--- config.mk ---
export PLATFORM = ihp-sg13g2
export DESIGN_NAME = offnariscv_ex_scheduler_flat
export DESIGN_NICKNAME = d
export VERILOG_FILES = /design/src/rtl/offnariscv_ex_scheduler_pkg.sv /design/src/rtl/offnariscv_ex_scheduler_if.sv /design/src/rtl/offnariscv_ex_fu_select.sv /design/src/rtl/offnariscv_ex_scheduler.sv /design/src/flat_wrapper.sv
export SDC_FILE = /design/constraint.sdc
export NUM_CORES = 1
export LEC_CHECK = 0
export ABC_CLOCK_PERIOD_IN_PS = 1900
export BUFFER_PORTS_ARGS = -buffer_cell sg13g2_buf_2
export CAP_MARGIN = 15
export CORE_AREA = 25 25 477 480
export DETAILED_ROUTE_END_ITERATION = 10
export DIE_AREA = 0 0 502 505
export GPL_ROUTABILITY_DRIVEN = 0
export PLACE_DENSITY = 0.5
export SLEW_MARGIN = 20
export SYNTH_ARGS = -nofsm -noshare
export SYNTH_HDL_FRONTEND = slang
export SYNTH_SLANG_ARGS = --single-unit
--- constraint.sdc ---
create_clock -name clk -period 1.9 [get_ports clk]
set_clock_uncertainty 0.05 [all_clocks]
set_input_delay 0.095 -clock clk [delete_from_list [all_inputs] [get_ports clk]]
set_output_delay 0.095 -clock clk [all_outputs]
set_load 0.02 [all_outputs]
--- src/rtl/offnariscv_ex_scheduler_pkg.sv ---
// Shared types for the EX-stage scheduler: unit select, FSM states,
// RF->EX / EX->unit / unit->WB payload bundles.
package offnariscv_ex_scheduler_pkg;

  localparam int XLEN  = 32;
  localparam int CMD_W = 4;
  localparam int NFU   = 4;

  typedef enum logic [1:0] {
    FU_ALU = 2'd0,
    FU_BRU = 2'd1,
    FU_SYS = 2'd2,
    FU_LSU = 2'd3
  } fu_sel_e;

  typedef enum logic [1:0] {
    IDLE,
    ISSUE,
    WAIT,
    OUT
  } ex_sched_state_e;

  typedef logic [CMD_W-1:0] cmd_t;
  typedef logic [XLEN-1:0]  xlen_t;

  localparam cmd_t ALU_ADD   = 4'd0;
  localparam cmd_t BRU_BEQ   = 4'd0;
  localparam cmd_t SYS_ECALL = 4'd1;
  localparam cmd_t LSU_LW    = 4'd2;

  typedef struct packed {
    xlen_t pc;
  } pcg_data_t;

  typedef struct packed {
    xlen_t trap_cause;
  } if_data_t;

  typedef struct packed {
    logic       alu_cmd_vld;
    cmd_t       alu_cmd;
    logic       bru_cmd_vld;
    cmd_t       bru_cmd;
    logic       sys_cmd_vld;
    cmd_t       sys_cmd;
    logic       lsu_cmd_vld;
    cmd_t       lsu_cmd;
    xlen_t      immediate;
    logic [4:0] rd;
  } id_data_t;

  typedef struct packed {
    pcg_data_t pcg_data;
    if_data_t  if_data;
    id_data_t  id_data;
    xlen_t     op1;
    xlen_t     op2;
    xlen_t     rs2_data;
    xlen_t     csr_rdata;
    xlen_t     mtvec;
    xlen_t     mepc;
  } rfex_tdata_t;

  typedef struct packed {
    xlen_t op1;
    xlen_t op2;
    cmd_t  alu_cmd;
  } rfalu_tdata_t;

  typedef struct packed {
    xlen_t op1;
    xlen_t op2;
    xlen_t immediate;
    xlen_t pc;
    cmd_t  bru_cmd;
  } rfbru_tdata_t;

  typedef struct packed {
    xlen_t op1;
    xlen_t op2;
    xlen_t csr_rdata;
    cmd_t  sys_cmd;
    xlen_t trap_cause;
    xlen_t pc;
    xlen_t mtvec;
    xlen_t mepc;
  } rfsys_tdata_t;

  typedef struct packed {
    xlen_t op1;
    xlen_t op2;
    xlen_t immediate;
    cmd_t  lsu_cmd;
  } rflsu_tdata_t;

  typedef struct packed {
    xlen_t result;
  } aluwb_tdata_t;

  typedef struct packed {
    xlen_t result;
    logic  taken;
    xlen_t new_pc;
  } bruwb_tdata_t;

  typedef struct packed {
    logic  trap;
    logic  use_new_pc;
    xlen_t new_pc;
    logic  csr_update;
    xlen_t csr_wdata;
  } syswb_tdata_t;

  typedef struct packed {
    xlen_t result;
    logic  trap;
  } lsuwb_tdata_t;

  typedef struct packed {
    xlen_t       wdata;
    rfex_tdata_t rf_data;
  } wbrf_tdata_t;

  typedef struct packed {
    xlen_t wdata;
    logic  trap;
    logic  redir;
    xlen_t redir_pc;
    logic  csr_we;
    xlen_t csr_wdata;
  } ex_res_t;

  function automatic logic [NFU-1:0] fu_onehot(input fu_sel_e sel);
    fu_onehot = 4'b0001 << sel;
  endfunction

endpackage

--- src/rtl/offnariscv_ex_scheduler_if.sv ---
// EX-stage scheduler bus: RF input, per-unit request/result streams,
// WB output, redirect and stall-counter observation.
interface offnariscv_ex_scheduler_if
  import offnariscv_ex_scheduler_pkg::*;
#(
  parameter int STALL_CNT_WIDTH = 16
);

  logic                       s_rfex_tvalid;
  logic                       s_rfex_tready;
  rfex_tdata_t                s_rfex_tdata;

  logic [NFU-1:0]             m_fu_tvalid;
  logic [NFU-1:0]             m_fu_tready;
  rfalu_tdata_t               m_alu_tdata;
  rfbru_tdata_t               m_bru_tdata;
  rfsys_tdata_t               m_sys_tdata;
  rflsu_tdata_t               m_lsu_tdata;

  logic [NFU-1:0]             s_fu_tvalid;
  logic [NFU-1:0]             s_fu_tready;
  aluwb_tdata_t               s_alu_tdata;
  bruwb_tdata_t               s_bru_tdata;
  syswb_tdata_t               s_sys_tdata;
  lsuwb_tdata_t               s_lsu_tdata;

  logic                       m_exwb_tvalid;
  logic                       m_exwb_tready;
  wbrf_tdata_t                m_exwb_tdata;
  logic                       m_exwb_rd_we;
  logic                       m_exwb_csr_we;
  xlen_t                      m_exwb_csr_wdata;

  logic                       redirect_valid;
  xlen_t                      redirect_pc;
  logic [STALL_CNT_WIDTH-1:0] stall_cycles;

  modport master (
    input  s_rfex_tvalid, s_rfex_tdata,
    output s_rfex_tready,
    output m_fu_tvalid,
    input  m_fu_tready,
    output m_alu_tdata, m_bru_tdata,
    output m_sys_tdata, m_lsu_tdata,
    input  s_fu_tvalid,
    output s_fu_tready,
    input  s_alu_tdata, s_bru_tdata,
    input  s_sys_tdata, s_lsu_tdata,
    output m_exwb_tvalid,
    input  m_exwb_tready,
    output m_exwb_tdata, m_exwb_rd_we,
    output m_exwb_csr_we, m_exwb_csr_wdata,
    output redirect_valid, redirect_pc,
    output stall_cycles
  );

  modport slave (
    output s_rfex_tvalid, s_rfex_tdata,
    input  s_rfex_tready,
    input  m_fu_tvalid,
    output m_fu_tready,
    input  m_alu_tdata, m_bru_tdata,
    input  m_sys_tdata, m_lsu_tdata,
    output s_fu_tvalid,
    input  s_fu_tready,
    output s_alu_tdata, s_bru_tdata,
    output s_sys_tdata, s_lsu_tdata,
    input  m_exwb_tvalid,
    output m_exwb_tready,
    input  m_exwb_tdata, m_exwb_rd_we,
    input  m_exwb_csr_we, m_exwb_csr_wdata,
    input  redirect_valid, redirect_pc,
    input  stall_cycles
  );

endinterface

--- src/rtl/offnariscv_ex_fu_select.sv ---
// Picks the functional unit for an instruction from its cmd_vld flags.
// Instructions with no unit flag fall to SYS (trap / fence_i path).
module offnariscv_ex_fu_select
  import offnariscv_ex_scheduler_pkg::*;
(
  input  logic    alu_vld,
  input  logic    bru_vld,
  input  logic    sys_vld,
  input  logic    lsu_vld,
  output fu_sel_e sel
);

  always_comb begin
    sel = FU_SYS;
    priority case (1'b1)
      lsu_vld: sel = FU_LSU;
      sys_vld: sel = FU_SYS;
      bru_vld: sel = FU_BRU;
      alu_vld: sel = FU_ALU;
      default: sel = FU_SYS;
    endcase
  end

endmodule

--- src/rtl/offnariscv_ex_scheduler.sv ---
// EX-stage controller: one instruction in flight, routed to one unit,
// result forwarded to WB with optional PC redirect.
module offnariscv_ex_scheduler
  import offnariscv_ex_scheduler_pkg::*;
#(
  parameter int STALL_CNT_WIDTH = 16
) (
  input logic                       clk,
  input logic                       rst_n,
  offnariscv_ex_scheduler_if.master bus
);

  ex_sched_state_e            state_q;
  ex_sched_state_e            state_d;
  fu_sel_e                    sel_d;
  fu_sel_e                    sel_q;
  rfex_tdata_t                rf_q;
  ex_res_t                    res_d;
  ex_res_t                    res_q;
  logic [STALL_CNT_WIDTH-1:0] stall_q;
  logic [NFU-1:0]             sel_oh;
  logic [NFU-1:0]             fu_req_vld;
  logic [NFU-1:0]             fu_res_rdy;
  logic                       rf_rdy;
  logic                       rf_ld;
  logic                       res_ld;
  logic                       exwb_vld;
  logic                       stall_inc;
  logic                       redir_fire;
  rfalu_tdata_t               alu_req;
  rfbru_tdata_t               bru_req;
  rfsys_tdata_t               sys_req;
  rflsu_tdata_t               lsu_req;

  offnariscv_ex_fu_select u_fu_select (
    .alu_vld (bus.s_rfex_tdata.id_data.alu_cmd_vld),
    .bru_vld (bus.s_rfex_tdata.id_data.bru_cmd_vld),
    .sys_vld (bus.s_rfex_tdata.id_data.sys_cmd_vld),
    .lsu_vld (bus.s_rfex_tdata.id_data.lsu_cmd_vld),
    .sel     (sel_d)
  );

  assign sel_oh = fu_onehot(sel_q);

  always_comb begin
    state_d    = state_q;
    rf_rdy     = 1'b0;
    rf_ld      = 1'b0;
    fu_req_vld = '0;
    fu_res_rdy = '0;
    res_ld     = 1'b0;
    exwb_vld   = 1'b0;
    unique case (state_q)
      IDLE: begin
        rf_rdy = rst_n;
        if (bus.s_rfex_tvalid) begin
          rf_ld   = 1'b1;
          state_d = ISSUE;
        end
      end
      ISSUE: begin
        fu_req_vld = sel_oh;
        if (bus.m_fu_tready[sel_q]) begin
          state_d = WAIT;
        end
      end
      WAIT: begin
        fu_res_rdy = sel_oh;
        if (bus.s_fu_tvalid[sel_q]) begin
          res_ld  = 1'b1;
          state_d = OUT;
        end
      end
      OUT: begin
        exwb_vld = 1'b1;
        if (bus.m_exwb_tready) begin
          state_d = IDLE;
        end
      end
      default: state_d = IDLE;
    endcase
  end

  // Fold the selected unit's result into one WB-ready record at capture.
  always_comb begin
    res_d = '0;
    unique case (sel_q)
      FU_ALU: begin
        res_d.wdata = bus.s_alu_tdata.result;
      end
      FU_BRU: begin
        res_d.wdata    = bus.s_bru_tdata.result;
        res_d.redir    = bus.s_bru_tdata.taken;
        res_d.redir_pc = bus.s_bru_tdata.new_pc;
      end
      FU_SYS: begin
        res_d.wdata     = rf_q.csr_rdata;
        res_d.trap      = bus.s_sys_tdata.trap;
        res_d.redir     = bus.s_sys_tdata.use_new_pc
                        | bus.s_sys_tdata.trap;
        res_d.redir_pc  = bus.s_sys_tdata.new_pc;
        res_d.csr_we    = bus.s_sys_tdata.csr_update
                        & ~bus.s_sys_tdata.trap;
        res_d.csr_wdata = bus.s_sys_tdata.csr_wdata;
      end
      FU_LSU: begin
        res_d.wdata    = bus.s_lsu_tdata.result;
        res_d.trap     = bus.s_lsu_tdata.trap;
        res_d.redir    = bus.s_lsu_tdata.trap;
        res_d.redir_pc = rf_q.mtvec;
      end
      default: res_d = '0;
    endcase
  end

  assign stall_inc = (state_q == ISSUE) || (state_q == WAIT);

  always_ff @(posedge clk) begin
    if (!rst_n) begin
      state_q <= IDLE;
      stall_q <= '0;
    end else begin
      state_q <= state_d;
      if (stall_inc && (stall_q != '1)) begin
        stall_q <= stall_q + 1'b1;
      end
    end
  end

  always_ff @(posedge clk) begin
    if (rf_ld) begin
      rf_q  <= bus.s_rfex_tdata;
      sel_q <= sel_d;
    end
    if (res_ld) begin
      res_q <= res_d;
    end
  end

  always_comb begin
    alu_req            = '0;
    alu_req.op1        = rf_q.op1;
    alu_req.op2        = rf_q.op2;
    alu_req.alu_cmd    = rf_q.id_data.alu_cmd;

    bru_req            = '0;
    bru_req.op1        = rf_q.op1;
    bru_req.op2        = rf_q.op2;
    bru_req.immediate  = rf_q.id_data.immediate;
    bru_req.pc         = rf_q.pcg_data.pc;
    bru_req.bru_cmd    = rf_q.id_data.bru_cmd;

    sys_req            = '0;
    sys_req.op1        = rf_q.op1;
    sys_req.op2        = rf_q.op2;
    sys_req.csr_rdata  = rf_q.csr_rdata;
    sys_req.sys_cmd    = rf_q.id_data.sys_cmd;
    sys_req.trap_cause = rf_q.if_data.trap_cause;
    sys_req.pc         = rf_q.pcg_data.pc;
    sys_req.mtvec      = rf_q.mtvec;
    sys_req.mepc       = rf_q.mepc;

    // Stores carry rs2 as data; op2 is the address offset path elsewhere.
    lsu_req            = '0;
    lsu_req.op1        = rf_q.op1;
    lsu_req.op2        = rf_q.rs2_data;
    lsu_req.immediate  = rf_q.id_data.immediate;
    lsu_req.lsu_cmd    = rf_q.id_data.lsu_cmd;
  end

  assign redir_fire = exwb_vld & bus.m_exwb_tready & res_q.redir;

  assign bus.s_rfex_tready    = rf_rdy;
  assign bus.m_fu_tvalid      = fu_req_vld;
  assign bus.s_fu_tready      = fu_res_rdy;
  assign bus.m_alu_tdata      = alu_req;
  assign bus.m_bru_tdata      = bru_req;
  assign bus.m_sys_tdata      = sys_req;
  assign bus.m_lsu_tdata      = lsu_req;
  assign bus.m_exwb_tvalid    = exwb_vld;
  assign bus.m_exwb_tdata     = '{wdata: res_q.wdata, rf_data: rf_q};
  assign bus.m_exwb_rd_we     = (rf_q.id_data.rd != 5'd0) & ~res_q.trap;
  assign bus.m_exwb_csr_we    = res_q.csr_we;
  assign bus.m_exwb_csr_wdata = res_q.csr_wdata;
  assign bus.redirect_valid   = redir_fire;
  assign bus.redirect_pc      = redir_fire ? res_q.redir_pc : '0;
  assign bus.stall_cycles     = stall_q;

endmodule

--- src/flat_wrapper.sv ---
// flat-port wrapper written by rule: the top's interface ports become plain ports
module offnariscv_ex_scheduler_flat import offnariscv_ex_scheduler_pkg::*;
#(
  parameter int STALL_CNT_WIDTH = 16
)
  (clk, rst_n, bus_s_rfex_tvalid, bus_s_rfex_tdata, bus_s_rfex_tready, bus_m_fu_tvalid, bus_m_fu_tready, bus_m_alu_tdata, bus_m_bru_tdata, bus_m_sys_tdata, bus_m_lsu_tdata, bus_s_fu_tvalid, bus_s_fu_tready, bus_s_alu_tdata, bus_s_bru_tdata, bus_s_sys_tdata, bus_s_lsu_tdata, bus_m_exwb_tvalid, bus_m_exwb_tready, bus_m_exwb_tdata, bus_m_exwb_rd_we, bus_m_exwb_csr_we, bus_m_exwb_csr_wdata, bus_redirect_valid, bus_redirect_pc, bus_stall_cycles);
  offnariscv_ex_scheduler_if #(.STALL_CNT_WIDTH(STALL_CNT_WIDTH)) bus_i ();
  input logic clk;
  input logic rst_n;
  input wire logic [$bits(bus_i.s_rfex_tvalid)-1:0] bus_s_rfex_tvalid;
  input wire logic [$bits(bus_i.s_rfex_tdata)-1:0] bus_s_rfex_tdata;
  output wire logic [$bits(bus_i.s_rfex_tready)-1:0] bus_s_rfex_tready;
  output wire logic [$bits(bus_i.m_fu_tvalid)-1:0] bus_m_fu_tvalid;
  input wire logic [$bits(bus_i.m_fu_tready)-1:0] bus_m_fu_tready;
  output wire logic [$bits(bus_i.m_alu_tdata)-1:0] bus_m_alu_tdata;
  output wire logic [$bits(bus_i.m_bru_tdata)-1:0] bus_m_bru_tdata;
  output wire logic [$bits(bus_i.m_sys_tdata)-1:0] bus_m_sys_tdata;
  output wire logic [$bits(bus_i.m_lsu_tdata)-1:0] bus_m_lsu_tdata;
  input wire logic [$bits(bus_i.s_fu_tvalid)-1:0] bus_s_fu_tvalid;
  output wire logic [$bits(bus_i.s_fu_tready)-1:0] bus_s_fu_tready;
  input wire logic [$bits(bus_i.s_alu_tdata)-1:0] bus_s_alu_tdata;
  input wire logic [$bits(bus_i.s_bru_tdata)-1:0] bus_s_bru_tdata;
  input wire logic [$bits(bus_i.s_sys_tdata)-1:0] bus_s_sys_tdata;
  input wire logic [$bits(bus_i.s_lsu_tdata)-1:0] bus_s_lsu_tdata;
  output wire logic [$bits(bus_i.m_exwb_tvalid)-1:0] bus_m_exwb_tvalid;
  input wire logic [$bits(bus_i.m_exwb_tready)-1:0] bus_m_exwb_tready;
  output wire logic [$bits(bus_i.m_exwb_tdata)-1:0] bus_m_exwb_tdata;
  output wire logic [$bits(bus_i.m_exwb_rd_we)-1:0] bus_m_exwb_rd_we;
  output wire logic [$bits(bus_i.m_exwb_csr_we)-1:0] bus_m_exwb_csr_we;
  output wire logic [$bits(bus_i.m_exwb_csr_wdata)-1:0] bus_m_exwb_csr_wdata;
  output wire logic [$bits(bus_i.redirect_valid)-1:0] bus_redirect_valid;
  output wire logic [$bits(bus_i.redirect_pc)-1:0] bus_redirect_pc;
  output wire logic [$bits(bus_i.stall_cycles)-1:0] bus_stall_cycles;
  assign bus_i.s_rfex_tvalid = bus_s_rfex_tvalid;
  assign bus_i.s_rfex_tdata = bus_s_rfex_tdata;
  assign bus_s_rfex_tready = bus_i.s_rfex_tready;
  assign bus_m_fu_tvalid = bus_i.m_fu_tvalid;
  assign bus_i.m_fu_tready = bus_m_fu_tready;
  assign bus_m_alu_tdata = bus_i.m_alu_tdata;
  assign bus_m_bru_tdata = bus_i.m_bru_tdata;
  assign bus_m_sys_tdata = bus_i.m_sys_tdata;
  assign bus_m_lsu_tdata = bus_i.m_lsu_tdata;
  assign bus_i.s_fu_tvalid = bus_s_fu_tvalid;
  assign bus_s_fu_tready = bus_i.s_fu_tready;
  assign bus_i.s_alu_tdata = bus_s_alu_tdata;
  assign bus_i.s_bru_tdata = bus_s_bru_tdata;
  assign bus_i.s_sys_tdata = bus_s_sys_tdata;
  assign bus_i.s_lsu_tdata = bus_s_lsu_tdata;
  assign bus_m_exwb_tvalid = bus_i.m_exwb_tvalid;
  assign bus_i.m_exwb_tready = bus_m_exwb_tready;
  assign bus_m_exwb_tdata = bus_i.m_exwb_tdata;
  assign bus_m_exwb_rd_we = bus_i.m_exwb_rd_we;
  assign bus_m_exwb_csr_we = bus_i.m_exwb_csr_we;
  assign bus_m_exwb_csr_wdata = bus_i.m_exwb_csr_wdata;
  assign bus_redirect_valid = bus_i.redirect_valid;
  assign bus_redirect_pc = bus_i.redirect_pc;
  assign bus_stall_cycles = bus_i.stall_cycles;
  offnariscv_ex_scheduler #(.STALL_CNT_WIDTH(STALL_CNT_WIDTH)) u_core (.clk(clk), .rst_n(rst_n), .bus(bus_i));
endmodule
; Yosys cells after proc, flatten, opt, wreduce, memory -nomap -nowiden
; Cells that the tools add are included.
[word_totals]
register_bits = 432
inputBits = 522
output_inout_bits = 966
elab_cells = 80
[classes]
n_shift = 1
bitwise = 7
add_sub_neg = 1
reduce_logical = 7
mux = 24
n_lt_le_gt_ge = 1
eq_ne = 11
[op_table]
columns = operator, n
row1 = one-hot mux 32 bit (4 select lines), 1
row2 = one-hot mux 33 bit (3 select lines), 1
row3 = 2-to-1 mux 32 bit, 1
row4 = adder 16 x 1 -> 16 bit (second input constant), 1
row5 = != test 16 bit (second input constant), 1
row6 = 2-to-1 mux 2 bit, 6
row7 = 2-to-1 mux 1 bit, 9
row8 = == test 2 bit (second input constant), 4
row9 = 2-to-1 mux 4 bit, 2
row10 = one-hot mux 2 bit (4 select lines), 1
row11 = nonzero test 5 bit, 1
row12 = AND 1 bit, 4
row13 = binary-select mux 1 bit (select 2 bit), 2
row14 = == test 2 x 1 -> 1 bit (second input constant), 2
row15 = zero test 2 bit, 2
row16 = != test 2 x 1 -> 1 bit (second input constant), 2
row17 = != test 2 bit (second input constant), 2
row18 = AND reduction 4 bit, 1
row19 = << shifter 1 x 2 -> 4 bit (first input constant), 1
row20 = less-than comparator 2 x 3 -> 1 bit (second input constant), 1
row21 = inverter 1 bit, 2
row22 = one-hot mux 1 bit (2 select lines), 1
row23 = OR reduction 2 bit, 1
row24 = logical AND 1 bit, 1
row25 = other kinds (2), 2

; Longest topological paths before layout
; Gate-level depths: netlist of the first run.
[depth]
depth_word = 5
mapped_depth = 8

; Modules after synthesis
; A second synthesis of the first run with hierarchy kept.
[unflattened]
cells_unflattened = 1856
area_unflattened_um2 = 37557.4
[modules_own_cells]
columns = module, cells_per_inst, n_inst, area_each_um2
row1 = offnariscv_ex_scheduler, 1852, 1, 37521.1
row2 = offnariscv_ex_fu_select, 4, 1, 36.3

; Least setup slack after synthesis of the first run
; Ideal clock, no wire load.
[synth_path]
path_type = reg2out
start = register u_core.state_q[1]
end = output port bus_redirect_pc[22]
path_stages_with_launch = 8
n_path_buf = 4
arrival_time_ns = 1.013
slack_ns = 0.742
cell_sequence = dfrbpq_1 > buf_16 > and2_1 > buf_1 > and3_1 > buf_2 > buf_2 > and2_1
[synth_via]
elab_chain_cells = 5
[synth_rtl]
columns = item, line
row1 = start: declaration, offnariscv_ex_scheduler.sv:13  ; ex_sched_state_e state_q;
row2 = start signal: assignment, offnariscv_ex_scheduler.sv:123  ; state_q <= state_d;
row3 = == test 2 bit, offnariscv_ex_scheduler.sv:53  ; unique case (state_q)
row4 = 2-to-1 mux 1 bit, offnariscv_ex_scheduler.sv:53
row5 = via bus_m_exwb_tvalid, flat_wrapper.sv:25  ; output wire logic [$bits(bus_i.m_exwb_tvalid)-1:0] bus_m_exwb_tvalid;
row6 = AND 1 bit (2 in series), offnariscv_ex_scheduler.sv:171  ; assign redir_fire = exwb_vld & bus.m_exwb_tready & res_q.redir;
row7 = via bus_redirect_valid, flat_wrapper.sv:31  ; output wire logic [$bits(bus_i.redirect_valid)-1:0] bus_redirect_valid;
row8 = 2-to-1 mux 32 bit, offnariscv_ex_scheduler.sv:186  ; assign bus.redirect_pc = redir_fire ? res_q.redir_pc : '0;
row9 = end: declaration, flat_wrapper.sv:32  ; output wire logic [$bits(bus_i.redirect_pc)-1:0] bus_redirect_pc;
; The timed path passes the listed nets, and every way through them passes these cells.

; Worst setup path in the final report of the first run
[layout_path]
start = register u_core.state_q[1]
end = register u_core.res_q (netlist bit u_core.bus.m_exwb_csr_we)
[layout_via]
elab_chain_cells = 2
[layout_rtl]
columns = item, line
row1 = == test 2 bit, offnariscv_ex_scheduler.sv:53
row2 = 2-to-1 mux 1 bit, offnariscv_ex_scheduler.sv:53
row3 = end signal: assignment, offnariscv_ex_scheduler.sv:136  ; res_q <= res_d;
row4 = end: declaration, offnariscv_ex_scheduler.sv:19  ; ex_res_t res_q;
; Every way passes these cells.
; A chain may end at the register's enable or synchronous reset.

==> results of run 1 <==
==> layer usage <==
layer   part of all wire (%)  wire length [um]
Metal2                    49            100400
Metal4                   2.4              4921
Metal3                    48             99350
Metal5                  0.23               479
==> synth_stat cells <==
cell type,count,share of area (%)
buf_4,7,0.27
buf_16,1,0.12
mux4_1,33,3.3
and4_1,3,0.12
xnor2_1,1,0.039
nand4_1,6,0.17
buf_1,613,12
nand2b_1,3,0.072
nor2b_1,6,0.14
or3_1,4,0.14
and3_2,1,0.034
a21oi_1,10,0.24
a22oi_1,64,1.8
mux2_1,381,18
dfrbpq_1,432,56
nand2_1,42,0.81
nor4_1,4,0.12
xor2_1,1,0.039
a221oi_1,2,0.077
a21o_1,1,0.034
tiehi,1,0.019
inv_1,46,0.67
a21oi_2,3,0.12
nor2_2,1,0.029
nand3b_1,2,0.068
nor3_2,4,0.17
nor2_1,15,0.29
o21ai_1,49,1.2
and3_1,2,0.068
or4_1,1,0.039
and2_1,39,0.94
buf_2,55,1.3
nor3_1,14,0.34
nand3_1,6,0.14
buf_8,6,0.38
==> flip-flops by register name, summed over array words and instances (netlist names) <==
name / cells
u_core.bus.m_exwb_tdata: 209
u_core.state_q: 2
u_core.bus.m_bru_tdata: 68
u_core.bus.m_exwb_csr_wdata: 32
u_core.bus.stall_cycles: 16
u_core.bus.m_alu_tdata: 68
u_core.res_q: 34
u_core.sel_q: 2
u_core.bus.m_exwb_csr_we: 1
==> cell usage in the layout (no fill, tap or decap), types with 8 or more instances in the layout <==
cell type         n
o21ai_1          49
a22oi_1          64
dfrbpq_1        432
tiehi           432
dlygate4sd3_1   434
buf_2          1505
buf_4             8
buf_1           110
nor2_1           15
nand2_1          41
and2_1           39
nor3_1           14
inv_1            46
mux2_1          381
a21oi_1          10
buf_16           65
mux4_1           33
==> area by class of cell <==
type | instances | share of cell area (%)
Tie cell | 432 | 5.206
Timing Repair Buffer | 2062 | 36.15
Clock buffer | 65 | 4.896
Sequential cell | 432 | 35.14
Multi-Input combinational cell | 698 | 18.13
Antenna cell | 6 | 0.05423
Inverter | 46 | 0.4158
==> path summary, 6_finish.rpt <==
kind                                           from                      endpoint
worst max-delay path              u_core.state_q[1]      u_core.bus.m_exwb_csr_we
worst min-delay path            bus_s_bru_tdata[55]  u_core.bus.m_exwb_tdata[335]
worst max register to register    u_core.state_q[1]      u_core.bus.m_exwb_csr_we
worst min register to register     u_core.res_q[38]              u_core.res_q[38]
==> report_power, final <==
group	switching (mW)	internal [mW]	total [mW]
Sequential	2.50	16.0	18.5
Combinational	7.39	5.98	13.4
Clock	2.97	4.97	7.95
Total	12.9	26.9	39.8
==> kinds of logic after synthesis <==
group | after synthesis
buffers and inverters | 728
flip-flops | 432
multiplexers | 414
AND/OR/NAND/NOR | 153
AO/OA/AOI/OAI | 129
XOR/XNOR | 2
other | 1
==> timing repair <==
item	4_1_cts	5_1_grt
endpoints found under the setup margin	0	23
setup buffers	0	3
gates resized for setup	0	5
hold endpoints to repair	407	0
hold buffers	434	0
==> worst max-delay path: cells and delay by family, from the launching register on <==
kind                   cells  cell delay, ns
AOI/OAI and AO/OA          1            0.13
and+or+nand+nor            2            0.34
DFF                        1            0.22
buffers and inverters      5            0.92
==> results.cfg, run 1 <==
[run_status]
status = completed

[floorplanning]
die_w_um = 502
core_area_mm2 = 0.2030
start_util_pct = 18.51
num_io_pins = 1488
dieArea_mm2 = 0.2535
die_h_um = 505
rows = 119
nWellTaps = 0

[global_routing]
use_metal2_pct = 22.29
antenna_found_initial = 32
grtUsagemetal3_pct = 17.66
grt_most_used_layer = Metal2
grt_pass1_vias = 20670
grt_max_degree = 9
grt_overflow = 0
gr-usage-metal4_pct = 0.3514
grt_pass1_wl_mm = 254.6
track_usage_pct = 9.990

[layout]
post_route_cells_drive_above_1_share_pct = 42.70
register_area_mm2 = 0.02116
final_core_util_pct = 29.67
multiInputGateArea_mm2 = 0.01092
fin_nets = 4257
syn_to_final_growth_pct = 60.33
fin_cells = 3741
final_area_mm2 = 0.06022
final.fill_count = 13370

[sta]
relSlewSlack_pct = 76.63
whs_ns = 0.08691
slew_violations = 0
setup-tns-final_ns = 0
max_freq_mhz = 558.2
tightest_slew_ns = 0.5860
rsz0062_at_grt = no
hold_viol_final = 0
fanout_violations = 0
fin_crit_sh_pct = 94.30
final-setup-viol-count = 0
fin_ws_ns = 0.1084
layout_min_cycle_time_ns = 1.792

[synthesis]
synth_cells = 1859
synth_warnings = 1
synth-seq-area-share_pct = 56.35
syn-cell-area_mm2 = 0.03756
syn_area_per_cell_um2 = 20.21
synth_comb_area_leader = multiplexers
synthSimpleGateAreaFrac_pct = 3.696
synthMuxAreaShare_pct = 21.75
synth_xor_area_share_pct = 0.07729
synth_compound_area_share_pct = 3.501
ys_types = 35
synth_seq_cells = 432

[routing]
drt_pre_antenna_iters = 5
vias = 19580
drcViolationCount = 0
detail_route.iter0.violations = 1305
viasPerCell = 5.234
ant_nets = 0
wl_per_cell_um = 54.84
wirelength_mm = 205.1

[placed_design]
portBuffers = 1487
dp_cells = 3233
hpwl_mm = 179.8
dp_slack_ns = 0.1514
placed_cell_area_mm2 = 0.05011

[hold_path]
hp-class = input pin to flip-flop
holdPathStages = 3

[clock_tree]
htree_levels = 3
cts_made_buffers = 63
clock_latency_ns = 0.31
clockBufferDepth = 3
clk_pin_slew_ns = 0.03
cts.sink_count = 432
cts_root_buf = buf_16
cts_tree = done

[worst_setup_path]
cpPeakStageDelay_ns = 0.37
end_kind = flip-flop
crit_type = flip-flop to flip-flop
worstPathArrival_ns = 1.93
r2r_setup_slack_ns = 0.11
slowest_stage = dlygate4sd3_1
path_cells = buf_1 -> nor2b_1 -> nand2_2 -> buf_8 -> buf_1 -> buf_1 -> a21o_1 -> dlygate4sd3_1
worst_ep_required_time_ns = 2.04
worstPathMaxFanout = 8
cp-start-kind = flip-flop
path_common_cell = buf_1
r2r_cells = 8

[power_and_ir_drop]
peakVddDrop_uv = 17420
p_leak_nw = 9415
fin_total_pwr_mw = 39.79
power_density_mw_per_mm2 = 660.8

[job]
max-cap-violations = 0
Note: power is estimated with default switching activity, not from simulation.
==> run 2, diff against run 1 <==
==> constraint.sdc (replaced) <==
create_clock -name clk -period 1.9 [get_ports clk]
set_clock_uncertainty 0.05 [all_clocks]
set_input_delay 0.38 -clock clk [delete_from_list [all_inputs] [get_ports clk]]
set_output_delay 0.38 -clock clk [all_outputs]
set_load 0.02 [all_outputs]
==> run 2 against run 1 <==
Against the previous run:
- die area unchanged
- clock power decreased by 0.9%
- flip-flop and latch count unchanged
- utilization decreased by 3.4 points
- cell count decreased by 12%
- critical path type is now flip-flop to output pin
- count of clock-buffer cells in the layout unchanged
- fmax increased by 2.9%
- first-iteration DRC count decreased by 12%
- highest routed layer unchanged
==> results.cfg, run 2 (same netlist as run 1, synthesis figures left out) <==
[run_status]
status = completed

[routing]
vias = 17620
detail_route.iter0.violations = 1148
wl_metal2_mm = 97.42
viasPerCell = 5.323
ant_nets = 0
top_layer = Metal5
dr_wl_metal3_mm = 97.93
wl_per_cell_um = 59.99
drt_pre_antenna_iters = 4
drcViolationCount = 0
wirelength_mm = 198.5
wl_metal4_mm = 2.881

[sta]
fin_ws_ns = 0.1595
rsz0062_at_grt = no
slew_violations = 0
setup-tns-final_ns = 0
max_freq_mhz = 574.5
hold_viol_final = 0
relSlewSlack_pct = 78.92
fanout_violations = 0
tightest_slew_ns = 0.5285
layout_min_cycle_time_ns = 1.741
fin_crit_sh_pct = 91.61
whs_ns = 0.2000
final-setup-viol-count = 0

[floorplanning]
die_w_um = 502
dieArea_mm2 = 0.2535
die_h_um = 505
num_io_pins = 1488
core_area_mm2 = 0.2030
nWellTaps = 0
rows = 119
start_util_pct = 18.51

[clock_tree]
cts_tree = done
htree_levels = 3
clockBufferDepth = 3
clk_pin_slew_ns = 0.03
cts_root_buf = buf_16
cts.sink_count = 432
clock_latency_ns = 0.31
postCtsHoldBufs = 0
cts_made_buffers = 63

[layout]
final.fill_count = 13840
largest_reg_flops = 209
post_route_cells_drive_above_1_share_pct = 48.82
layout_commonest_cell = buf_2
final_core_util_pct = 26.24
layout_common_cells = buf_2 (1521), dfrbpq_1 (432), tiehi (432), mux2_1 (381), buf_1 (94)
final_area_mm2 = 0.05325
fin_cells = 3309
fin_nets = 3828
syn_to_final_growth_pct = 41.77

[worst_setup_path]
crit_type = flip-flop to output pin
worstPathMaxFanout = 7
worstPathArrival_ns = 1.31
cp-start-kind = flip-flop
end_kind = output pin
r2r_cells = 9
worst_ep_required_time_ns = 1.47

[global_routing]
grt_pass1_vias = 18730
grt_pass1_wl_mm = 242.3
grt_max_degree = 9
antenna_found_initial = 25
track_usage_pct = 9.663
grt_overflow = 0

[placed_design]
portBuffers = 1487
placed_cell_area_mm2 = 0.05027
dp_slack_ns = 0.1863
dp_cells = 3240
hpwl_mm = 179.2

[power_and_ir_drop]
power_frac_comb_pct = 32.3
power_density_mw_per_mm2 = 731.0
clock_power_share_pct = 20.2
p_leak_nw = 9693
switching_share_pct = 32.52
peakVddDrop_uv = 11210
sequentialPowerShare_pct = 47.4
intPower_mw = 26.26
fin_total_pwr_mw = 38.93
p_sw_mw = 12.66

[hold_path]
hp-class = input pin to flip-flop
holdPathStages = 3

[job]
max-cap-violations = 0
## run 2: cell count changes in the layout (fill, tap and decap cells not counted), moves of 3 or more
| cell | change |
|---|---|
| buf_8 | +5 |
| buf_1 | -16 |
| dlygate4sd3_1 | -434 |
| buf_2 | +16 |
| antennanp | -3 |
## run 2: final timing paths
kind,startpoint,to,slack [ns]
worst max-delay path,u_core.state_q[0],bus_redirect_pc[15],0.16
worst min-delay path,bus_s_sys_tdata[10],u_core.bus.m_exwb_csr_wdata[10],0.20
worst max register to register,u_core.state_q[1],u_core.bus.m_exwb_csr_wdata[25],0.32
worst min register to register,u_core.res_q[52],u_core.res_q[52],0.24
## run 2: final cells by class
cell class | count | area [um2] | share of cell area [%]
Sequential cell | 432 | 21160 | 39.74
Tie cell | 432 | 3135 | 5.888
Inverter | 46 | 250.4 | 0.4702
Multi-Input combinational cell | 698 | 10900 | 20.48
Clock buffer | 65 | 2948 | 5.537
Timing Repair Buffer | 1633 | 14830 | 27.85
Antenna cell | 3 | 16.33 | 0.03067
## run 2: routing by layer
metal	global-route usage (%)	vias to the layer above
Metal5	0	-
Metal3	17.43	332
Metal2	21.28	8654
Metal1	-	8593
Metal4	0.2267	36
## run 2: power groups by stage
stage	Clock [mW]	Sequential, mW	Combinational, mW
after CTS	7.94	18.5	12.8
final	7.88	18.5	12.6
after global placement	0	18.6	12.8
after floorplan	0	18.1	6.83
after detailed placement	0	18.6	12.7
after global routing	8.27	18.8	13.4
## run 2: worst max-delay path, stage by stage (launching register included)
cell and delay [ns]:
dfrbpq_1 0.19, and2_1 0.19, and3_2 0.23, buf_1 0.16, and2_1 0.13, buf_2 0.11
## run 2: timing repair
item | in CTS | in global routing
endpoints found under the setup margin | 0 | 25
gates resized for setup | 0 | 2
setup buffers | 0 | 1
==> run 3, diff against run 2 <==
- CORE_AREA: 25 25 477 480 -> 25 25 489 492
- DIE_AREA: 0 0 502 505 -> 0 0 514 517
- PLACE_DENSITY: 0.5 -> 0.48
==> run 3 against run 2 <==
Against the previous run:
- wire length rose by 1.5%
- combinational power hardly changed
- utilization down 1.5 points
- fmax is 0.76% lower
- cell count grew 0.15%
- critical path type is now flip-flop to flip-flop
- largest power group unchanged
==> results.cfg, run 3 (same netlist as run 1, synthesis figures left out) <==
[job]
max-cap-violations = 0

[worst_setup_path]
worstPathArrival_ns = 1.90
cpPeakStageDelay_ns = 0.29
worst_ep_required_time_ns = 2.04
path_cells = buf_1 -> nor2_1 -> and2_1 -> buf_4 -> buf_8 -> buf_1 -> buf_1 -> mux2_1
slowest_stage = buf_1
path_common_cell = buf_1
crit_family = buffers and inverters
cp.depth = 8
worstPathMaxFanout = 8
crit_type = flip-flop to flip-flop
end_kind = flip-flop
cp-start-kind = flip-flop
crit_buf_inv = 5
r2r_cells = 8

[clock_tree]
cts_root_buf = buf_16
htree_levels = 3
postCtsHoldBufs = 0
clockBufferDepth = 3
cts_made_buffers = 63
cts.sink_count = 432
cts_tree = done
clock_latency_ns = 0.32
clk_pin_slew_ns = 0.03

[power_and_ir_drop]
p_leak_nw = 10470
peakVddDrop_uv = 11220
power_density_mw_per_mm2 = 736.4
fin_total_pwr_mw = 39.21

[sta]
max_freq_mhz = 570.2
hold_viol_final = 0
layout_min_cycle_time_ns = 1.754
fanout_violations = 0
fin_crit_sh_pct = 92.31
rsz0062_at_grt = yes
tightest_slew_ns = 0.5055
slew_violations = 0
relSlewSlack_pct = 79.84
final-setup-viol-count = 0
whs_ns = 0.2007

[floorplanning]
num_io_pins = 1488
dieArea_mm2 = 0.2657
start_util_pct = 17.44
nWellTaps = 0
core_area_mm2 = 0.2154
rows = 123
die_h_um = 517
die_w_um = 514

[run_status]
status = completed

[layout]
layout_common_cells = buf_2 (1522), tiehi (432), dfrbpq_1 (430), mux2_1 (381), buf_1 (97)
post_route_cells_drive_above_1_share_pct = 48.84
largest_reg_flops = 209
syn_to_final_growth_pct = 41.76
final_area_mm2 = 0.05325
fin_nets = 3829
layout_commonest_cell = buf_2

[global_routing]
grt_pass1_wl_mm = 243.4
antenna_found_initial = 24
track_usage_pct = 9.296
grt_pass1_vias = 18570
grt_overflow = 0
grt_max_degree = 9

[routing]
vias = 17400
ant_nets = 0
drcViolationCount = 0
drt_pre_antenna_iters = 5
wl_per_cell_um = 60.77
detail_route.iter0.violations = 1014
wirelength_mm = 201.4
viasPerCell = 5.251

[placed_design]
portBuffers = 1487
placed_cell_area_mm2 = 0.05023
hpwl_mm = 181.7

[hold_path]
holdPathStages = 2
hp-class = input pin to flip-flop
-- run 3: cell types whose count changed in the layout (fill, tap and decap cells not counted), sizes merged --
cell / previous run / this run
antennanp: 3 / 7
buf: 1698 / 1699
-- run 3: worst paths after layout --
path,from,slack [ns],to
worst max-delay path,u_core.state_q[1],0.15,u_core.bus.m_exwb_tdata[2]
worst min-delay path,bus_s_rfex_tdata[60],0.20,u_core.bus.m_exwb_tdata[60]
worst max register to register,u_core.state_q[1],0.15,u_core.bus.m_exwb_tdata[2]
worst min register to register,u_core.res_q[50],0.24,u_core.res_q[50]
-- run 3: timing repair --
action / 4_1_cts / 5_1_grt
pin swaps: 0 / 1
setup buffers: 1 / 1
endpoints found under the setup margin: 2 / 26
resized for setup: 0 / 5
-- run 3: power breakdown --
group / internal, mW / switching, mW
registers: 16.0 / 2.54
logic: 5.30 / 7.44
clock network: 4.97 / 2.97
total: 26.3 / 13.0
-- run 3: metrics by stage --
step	setup TNS, ns	worst slack (ns)	cells	util (%)
after floorplan	0	0.4568	2290	-
after global placement	0	0.2329	3239	23.32
after detailed placement	0	0.1044	3240	23.32
after CTS	0	0.01155	3306	24.70
after global routing	-0.3659	-0.02941	3313	24.72
final	0	0.1461	3314	24.72
-- run 3: worst register-to-register path: stages, from the launching register on --
cell and delay [ns]:
dfrbpq_1 0.17, buf_1 0.14, nor2_1 0.14, and2_1 0.15, buf_4 0.15, buf_8 0.10
buf_1 0.22, buf_1 0.29, mux2_1 0.22
-- run 3: metal layers --
metal | vias to the layer above | wire (um) | global-route usage (%)
Metal3 | 280 | 101500 | 17.12
Metal4 | 40 | 2698 | 0.3211
Metal1 | 8592 | - | -
Metal2 | 8489 | 96540 | 19.78
Metal5 | - | 699 | 0.1493
-- run 3: layout make-up --
cell class                      count  area (um2)
Inverter                           46       250.4
Clock buffer                       65        2948
Sequential cell                   432       21170
Tie cell                          432        3135
Timing Repair Buffer             1634       14800
Fill cell                       14830      162100
Antenna cell                        7       38.10
Multi-Input combinational cell    698       10910
